File: src/rtl/vga_frame_reader.sv
// 640x480@60 VGA timing generator that fetches the scaled image from the frame buffer
// and centres it on screen. Zoom and image validity are latched only at frame boundaries.
module vga_frame_reader #(
    parameter int unsigned H_ACTIVE   = 640,
    parameter int unsigned H_FP       = 16,
    parameter int unsigned H_SYNC     = 96,
    parameter int unsigned H_BP       = 48,
    parameter int unsigned V_ACTIVE   = 480,
    parameter int unsigned V_FP       = 10,
    parameter int unsigned V_SYNC     = 2,
    parameter int unsigned V_BP       = 33,
    parameter int unsigned RD_LATENCY = 1,
    parameter logic [7:0]  BG_COLOR   = 8'h00,
    parameter int unsigned BASE_W     = 160,
    parameter int unsigned BASE_H     = 120
) (
    input  logic        clk,
    input  logic        reset,
    input  logic [2:0]  zoom_level,
    input  logic        img_done,
    input  logic [7:0]  fb_rd_data,
    output logic [18:0] fb_rd_addr,
    output logic        fb_rd_en,
    output logic [7:0]  vga_r,
    output logic [7:0]  vga_g,
    output logic [7:0]  vga_b,
    output logic        vga_hs,
    output logic        vga_vs,
    output logic        vga_blank_n,
    output logic        frame_start
);

    localparam int unsigned H_TOTAL = H_ACTIVE + H_FP + H_SYNC + H_BP;
    localparam int unsigned V_TOTAL = V_ACTIVE + V_FP + V_SYNC + V_BP;

    localparam logic [9:0] H_LAST   = 10'(H_TOTAL - 1);
    localparam logic [9:0] V_LAST   = 10'(V_TOTAL - 1);
    localparam logic [9:0] H_ACT    = 10'(H_ACTIVE);
    localparam logic [9:0] V_ACT    = 10'(V_ACTIVE);
    localparam logic [9:0] HS_START = 10'(H_ACTIVE + H_FP);
    localparam logic [9:0] HS_END   = 10'(H_ACTIVE + H_FP + H_SYNC);
    localparam logic [9:0] VS_START = 10'(V_ACTIVE + V_FP);
    localparam logic [9:0] VS_END   = 10'(V_ACTIVE + V_FP + V_SYNC);

    localparam logic [9:0] W_S = 10'(BASE_W);
    localparam logic [9:0] H_S = 10'(BASE_H);
    localparam logic [9:0] W_M = 10'(2 * BASE_W);
    localparam logic [9:0] H_M = 10'(2 * BASE_H);
    localparam logic [9:0] W_L = 10'(4 * BASE_W);
    localparam logic [9:0] H_L = 10'(4 * BASE_H);
    localparam logic [9:0] X_S = 10'((H_ACTIVE - BASE_W) / 2);
    localparam logic [9:0] Y_S = 10'((V_ACTIVE - BASE_H) / 2);
    localparam logic [9:0] X_M = 10'((H_ACTIVE - 2 * BASE_W) / 2);
    localparam logic [9:0] Y_M = 10'((V_ACTIVE - 2 * BASE_H) / 2);
    localparam logic [9:0] X_L = 10'((H_ACTIVE - 4 * BASE_W) / 2);
    localparam logic [9:0] Y_L = 10'((V_ACTIVE - 4 * BASE_H) / 2);

    typedef enum logic [1:0] {
        ZOOM_160 = 2'd0,
        ZOOM_320 = 2'd1,
        ZOOM_640 = 2'd2
    } zoom_t;

    typedef struct packed {
        logic hs;
        logic vs;
        logic act;
        logic win;
    } flags_t;

    // Sync stages idle high so no false sync pulse leaves the pipe after reset.
    localparam flags_t FLAGS_IDLE = '{hs: 1'b1, vs: 1'b1, act: 1'b0, win: 1'b0};

    function automatic zoom_t decode_zoom(input logic [2:0] z);
        case (z)
            3'd3:    return ZOOM_320;
            3'd4:    return ZOOM_640;
            default: return ZOOM_160;
        endcase
    endfunction

    function automatic logic window_hit(input logic [9:0] h, input logic [9:0] v, input zoom_t z);
        logic [9:0] x0, y0, w, ht;
        case (z)
            ZOOM_320: begin x0 = X_M; y0 = Y_M; w = W_M; ht = H_M; end
            ZOOM_640: begin x0 = X_L; y0 = Y_L; w = W_L; ht = H_L; end
            default:  begin x0 = X_S; y0 = Y_S; w = W_S; ht = H_S; end
        endcase
        return (h >= x0) && (h < x0 + w) && (v >= y0) && (v < y0 + ht);
    endfunction

    logic [9:0]  h_cnt, v_cnt, h_nxt, v_nxt;
    logic        h_wrap, v_wrap, frame_wrap;
    zoom_t       zoom_active, zoom_nxt;
    logic        img_pending, img_show, pending_nxt, show_nxt;
    logic [2:0]  zoom_prev;
    logic        in_win, en_nxt;
    logic [18:0] addr_nxt;
    flags_t      cur_flags;
    flags_t      pipe [RD_LATENCY];
    logic [7:0]  pix;

    always_comb begin
        h_wrap      = (h_cnt == H_LAST);
        v_wrap      = (v_cnt == V_LAST);
        frame_wrap  = h_wrap && v_wrap;
        h_nxt       = h_wrap ? '0 : h_cnt + 10'd1;
        v_nxt       = v_cnt;
        if (h_wrap) begin
            v_nxt = v_wrap ? '0 : v_cnt + 10'd1;
        end
        zoom_nxt    = frame_wrap ? decode_zoom(zoom_level) : zoom_active;
        show_nxt    = frame_wrap ? img_pending : img_show;
        in_win      = window_hit(h_cnt, v_cnt, zoom_active);

        // The address register tracks the current counters, so the strobe is
        // pre-computed from the next counter position to stay aligned with it.
        addr_nxt = fb_rd_addr;
        if (frame_wrap) begin
            addr_nxt = '0;
        end else if (in_win) begin
            addr_nxt = fb_rd_addr + 19'd1;
        end
        en_nxt = window_hit(h_nxt, v_nxt, zoom_nxt) && show_nxt;

        pending_nxt = img_pending;
        if (zoom_level != zoom_prev) begin
            pending_nxt = 1'b0;
        end else if (img_done) begin
            pending_nxt = 1'b1;
        end

        cur_flags.hs  = !((h_cnt >= HS_START) && (h_cnt < HS_END));
        cur_flags.vs  = !((v_cnt >= VS_START) && (v_cnt < VS_END));
        cur_flags.act = (h_cnt < H_ACT) && (v_cnt < V_ACT);
        cur_flags.win = in_win && img_show;

        pix = '0;
        if (pipe[RD_LATENCY-1].win) begin
            pix = fb_rd_data;
        end else if (pipe[RD_LATENCY-1].act) begin
            pix = BG_COLOR;
        end

        frame_start = (h_cnt == '0) && (v_cnt == '0) && !reset;
    end

    always_ff @(posedge clk or posedge reset) begin
        if (reset) begin
            h_cnt       <= '0;
            v_cnt       <= '0;
            fb_rd_addr  <= '0;
            fb_rd_en    <= 1'b0;
            zoom_active <= ZOOM_160;
            img_pending <= 1'b0;
            img_show    <= 1'b0;
            zoom_prev   <= '0;
        end else begin
            h_cnt       <= h_nxt;
            v_cnt       <= v_nxt;
            fb_rd_addr  <= addr_nxt;
            fb_rd_en    <= en_nxt;
            zoom_active <= zoom_nxt;
            img_pending <= pending_nxt;
            img_show    <= show_nxt;
            zoom_prev   <= zoom_level;
        end
    end

    always_ff @(posedge clk or posedge reset) begin
        if (reset) begin
            for (int unsigned i = 0; i < RD_LATENCY; i++) begin
                pipe[i] <= FLAGS_IDLE;
            end
            vga_hs      <= 1'b1;
            vga_vs      <= 1'b1;
            vga_blank_n <= 1'b0;
            vga_r       <= '0;
            vga_g       <= '0;
            vga_b       <= '0;
        end else begin
            pipe[0] <= cur_flags;
            for (int unsigned i = 1; i < RD_LATENCY; i++) begin
                pipe[i] <= pipe[i-1];
            end
            vga_hs      <= pipe[RD_LATENCY-1].hs;
            vga_vs      <= pipe[RD_LATENCY-1].vs;
            vga_blank_n <= pipe[RD_LATENCY-1].act;
            vga_r       <= pix;
            vga_g       <= pix;
            vga_b       <= pix;
        end
    end

endmodule

File: config.mk
export PLATFORM = asap7
export DESIGN_NAME = vga_frame_reader
export DESIGN_NICKNAME = d
export VERILOG_FILES = /design/src/rtl/vga_frame_reader.sv
export SDC_FILE = /design/constraint.sdc
export NUM_CORES = 1
export LEC_CHECK = 0
export BUFFER_PORTS_ARGS = -buffer_cell BUFx2_ASAP7_75t_R
export CAP_MARGIN = 20
export CORE_MARGIN = 1
export CORE_UTILIZATION = 50
export CORNER = BC
export CTS_CLUSTER_SIZE = 8
export DETAILED_ROUTE_END_ITERATION = 10
export PLACE_DENSITY_LB_ADDON = 0.2
export SYNTH_ARGS = -nofsm -noshare
export SYNTH_HDL_FRONTEND = slang
export SYNTH_SLANG_ARGS = --single-unit
File: constraint.sdc
# times in ps, capacitances in fF
create_clock -name clk -period 1241 [get_ports clk]
set_input_delay 310.25 -clock clk [delete_from_list [all_inputs] [get_ports clk]]
set_output_delay 310.25 -clock clk [all_outputs]
set_load 2 [all_outputs]
### Word level (Yosys, flattened, before mapping)

Index checks and enable logic that the tools add are counted.

| storage, ports and cells | value |
|---|---|
| output and inout bits | 48 |
| flip-flop bits (word level) | 62 |

| cells by class | value |
|---|---|
| add/subtract/negate cells | 7 |
| reduce and logical (&&, ||, !) cells | 21 |
| equal/unequal tests | 9 |
| magnitude comparators | 14 |
| multiplexer cells | 19 |

Operators with widths:

| kind | number |
|---|---|
| $pmux W8 S2 | 4 |
| $add A10 B10 Y10 | 4 |
| $ge A10 B10 Y1 | 4 |
| $lt A10 B10 Y1 | 4 |
| $pmux W10 S2 | 2 |
| $mux W19 | 2 |
| $pmux W9 S2 | 2 |
| $mux W10 | 3 |
| $add A10 B1 Y10 const B | 2 |
| $eq A10 B10 Y1 const B | 2 |
| $logic_not A10 Y1 | 2 |
| $lt A10 B10 Y1 const B | 2 |
| $lt A10 B9 Y1 const B | 2 |
| $add A19 B1 Y19 const B | 1 |
| $logic_and A1 B1 Y1 | 14 |
| $ge A10 B10 Y1 const B | 1 |
| $ge A10 B9 Y1 const B | 1 |
| $mux W8 | 1 |
| $eq A2 B1 Y1 const B | 2 |
| $eq A2 B2 Y1 const B | 2 |
| $pmux W2 S2 | 1 |
| $reduce_bool A2 Y1 | 2 |
| $eq A3 B2 Y1 const B | 1 |
| $eq A3 B3 Y1 const B | 1 |
| 4 further kinds | 8 |

### Longest topological paths before layout

| logic depth | value |
|---|---|
| word-level depth | 11 |
| depth in mapped cells | 12 |

### Worst setup path after synthesis

OpenSTA, ideal clock, no wires.

| timing | value |
|---|---|
| path kind | in2out |
| start | input port reset |
| end | output port frame_start |
| setup slack | 387.9 ps |
| arrival time | 542.8 ps |
| buffers on the path | 0 |
| cell stages on the path | 4 |
| cell sequence | INVx1 AND5x1 AND3x1 AND4x1 |

| between the ends | value |
|---|---|
| cells in the longest elaborated chain, start to end | 2 |

RTL lines:

| what | RTL line | RTL |
|---|---|---|
| from (decl) | 18 | `input logic reset,` |
| $logic_not A1 Y1 (no line) | -- |  |
| $logic_and A1 B1 Y1 | 145 | `frame_start = (h_cnt == '0) && (v_cnt == '0) && !reset;` |
| to (decl) | 30 | `output logic frame_start` |

No other way between the ends.

### Worst setup path after layout

Same ends and word-level chain as after synthesis.

==> flow_summary.yaml <==
pwr:
  swShare_pct: 29.6
  p_sw_mw: 0.0307
  ir_drop_mv: 0.641
  p_seq_share_pct: 44.2
  p_comb_share_pct: 5.0
  power.density_nw_per_um2: 1690
  pwr-share-clk_pct: 50.8
  p_int_mw: 0.0729
  leakage_nw: 32.6
hold_path:
  worstHoldPathCells: 1
  hp-start: "pipe[3]"
  worst_hold_path.endpoint: "vga_hs"
  hold_path.class: "reg2reg"
routing:
  drt-total-wl_um: 937
  route.m4.wl_um: 97
  wl_m2_um: 355
  drtIter0Drc: 119
  vias: 3587
  drc_errors: 0
  drtPass1Iterations: 4
  wire_per_inst_um: 1.70
  wl_m3_um: 461
  viasPerCell: 6.50
  ant_nets: 0
finish:
  drive_above_1_share_pct: 35.4
  layout.nets: 488
  antenna_cells: 0
  final_util_pct: 60.0
  area_growth_pct: 15.7
  instances_no_fill: 552
clocking:
  clock_latency_ps: 45
  cts_root_buf: "BUFx2"
  hold_buffers: 0
  cts_buffers: 9
  cts-resized-gates: 0
  clockBufferDepth: 2
  clk_pin_slew_ps: 23
  htreeDepth: 3
  cts.sinks: 62
  cts_setup_buffers: 0
  cts_tree: "done"
yosys:
  synth.top_cells.by_area: "DFFASRHQNx1, AND2x2, XNOR2x2"
  yosys-top-cells-count: "DFFASRHQNx1, INVx1, AND2x2"
  ys_ff_latch: 62
  synth_seq_area_share_pct: 44.2
  yosysMostFrequentCell: "DFFASRHQNx1"
  yosys.area.top_type: "DFFASRHQNx1"
  synth_ff_type: "DFFASRHQNx1"
  synth_top_area_share_pct: 44.2
  syn_area_sq_um: 53.2
  synth.distinct_cells: 42
  yosysWarnings: 1
  async_flop_share_pct: 100
  syn_area_per_cell_sq_um: 0.143
  netlist_instances: 373
sta:
  setup_violations: 0
  rsz0062_at_grt: "false"
  holdWs_ps: 28.5
  max_slew_margin_pct: 36.3
  tightest_slew_ps: 204
  fin_crit_ps: 823
  min_period_over_period_pct: 66.3
  fin_setup_tns_ps: 0
  report.final.hold_viol_count: 0
  fmax_mhz: 1220
  fin_skew_ps: 3.51
  slew_violations: 0
grt:
  grt_max_degree: 64
  grt_first_pass_wirelength_um: 1550
  grt_pass1_vias: 3301
  grt_usage_pct: 7.85
  globalRoute.totalOverflow: 0
placement:
  placed_cells: 537
  io_buffer_count: 61
  place_congestion: 0.543
  dp_hpwl_um: 692
worst_setup_path:
  rr_endpoint: "fb_rd_en"
  endpoint_kind: "output port"
  regToRegStartpoint: "h_cnt[1]"
  worstPathMaxFanout: 63
  cp-startpoint: "reset"
  cp.arrival_ps: 513
  r2r_slack_ps: 850
  cp.required_ps: 931
  cp-start-kind: "input port"
  worst-setup-path-type: "in2out"
  rr_worst_depth: 8
run_status:
  status: "finished clean"
die:
  die-area_sq_um: 152
  io_pins: 62
  fp.dieW_um: 12.3
  start_util_pct: 51.9
  fp.dieH_um: 12.3
  placementRows: 37
  core_region_area_sq_um: 102
flow_run:
  drv_cap: 0
[metrics by stage]
step / worst slack [ps] / power, mW / instance area [sq um]
finish: 418 / 0.104 / 61.5
CTS: 415 / 0.105 / 61.5
detailed placement: 415 / 0.0526 / 60.0
global route: 406 / 0.108 / 61.5
global placement: 418 / 0.0525 / 60.0
floorplan: 388 / 0.0511 / 55.8
[layout make-up]
class	instances	area [sq um]
clock buffers	13	1.37
clock inverters	2	0.160
fillers	593	41.0
inverters	56	2.51
multi-input cells	222	24.7
flip-flops and latches	62	23.5
well taps	74	2.16
tie cells	62	2.71
repair buffers	61	4.45
[layout by cell type, fill, tap and decap left out, drive strengths merged, types with 6 or more instances in the layout]
master	count
AND2	34
AND3	20
AND4	12
AO21	13
BUF	74
DFFASRHQN	62
INV	58
NAND2	15
NOR2	14
NOR3	6
OA21	11
OAI21	12
OR3	12
OR4	11
OR5	6
TIEHI	62
XNOR2	18
XOR2	7
[per-layer routing]
metal | global-route usage (%) | vias up | share of wire, %
M2 | 17.6 | 2021 | 38
M5 | 2.16 | 0 | 2.5
M4 | 3.39 | 31 | 10
M6 | 0 | 0 | 0
M3 | 15.5 | 175 | 49
M7 | 0 | - | 0
M1 | - | 1360 | -
[worst max path at each step]
stage,cells after the start,endpoint
6_report,6,frame_start
5_1_grt,6,frame_start
4_1_cts,6,frame_start
3_5_place_dp,6,frame_start
3_3_place_gp,6,frame_start
2_1_floorplan,4,frame_start
[critical path, cell delays in order]
cell    delay (ps)
BUFx2           12
INVx2           77
AND5x1          46
AND3x1          18
AND4x1          23
BUFx2           16
[state kept, by name, indices dropped and copies added, names as in the netlist]
name / flops
img_pending: 1
img_show: 1
vga_hs: 1
pipe: 4
zoom_prev: 3
h_cnt: 10
v_cnt: 10
vga_blank_n: 1
fb_rd_en: 1
vga_b: 8
fb_rd_addr: 19
zoom_active: 2
vga_vs: 1
[power groups by stage]
| stage | combinational [mW] | sequential, mW | clock [mW] |
|---|---|---|---|
| floorplan | 0.00367 | 0.0474 | 0 |
| global placement | 0.00510 | 0.0474 | 0 |
| detailed placement | 0.00517 | 0.0474 | 0 |
| CTS | 0.00517 | 0.0459 | 0.0536 |
| global route | 0.00562 | 0.0459 | 0.0560 |
| finish | 0.00519 | 0.0459 | 0.0526 |
[kinds of logic (layout without fill, tap and decap cells)]
| logic type | Yosys count | count (layout) | share of synthesized area (%) |
|---|---|---|---|
| other | 1 | 62 | 0.0823 |
| flip-flops | 62 | 62 | 44.2 |
| AND/OR/NAND/NOR | 140 | 140 | 26.4 |
| AO/OA/AOI/OAI | 56 | 56 | 12.1 |
| adder cells (fa/ha/maj) | 1 | 1 | 0.247 |
| buffers and inverters | 88 | 132 | 9.35 |
| XOR/XNOR | 25 | 25 | 7.60 |
No activity file was read; power rests on OpenSTA's default activity.
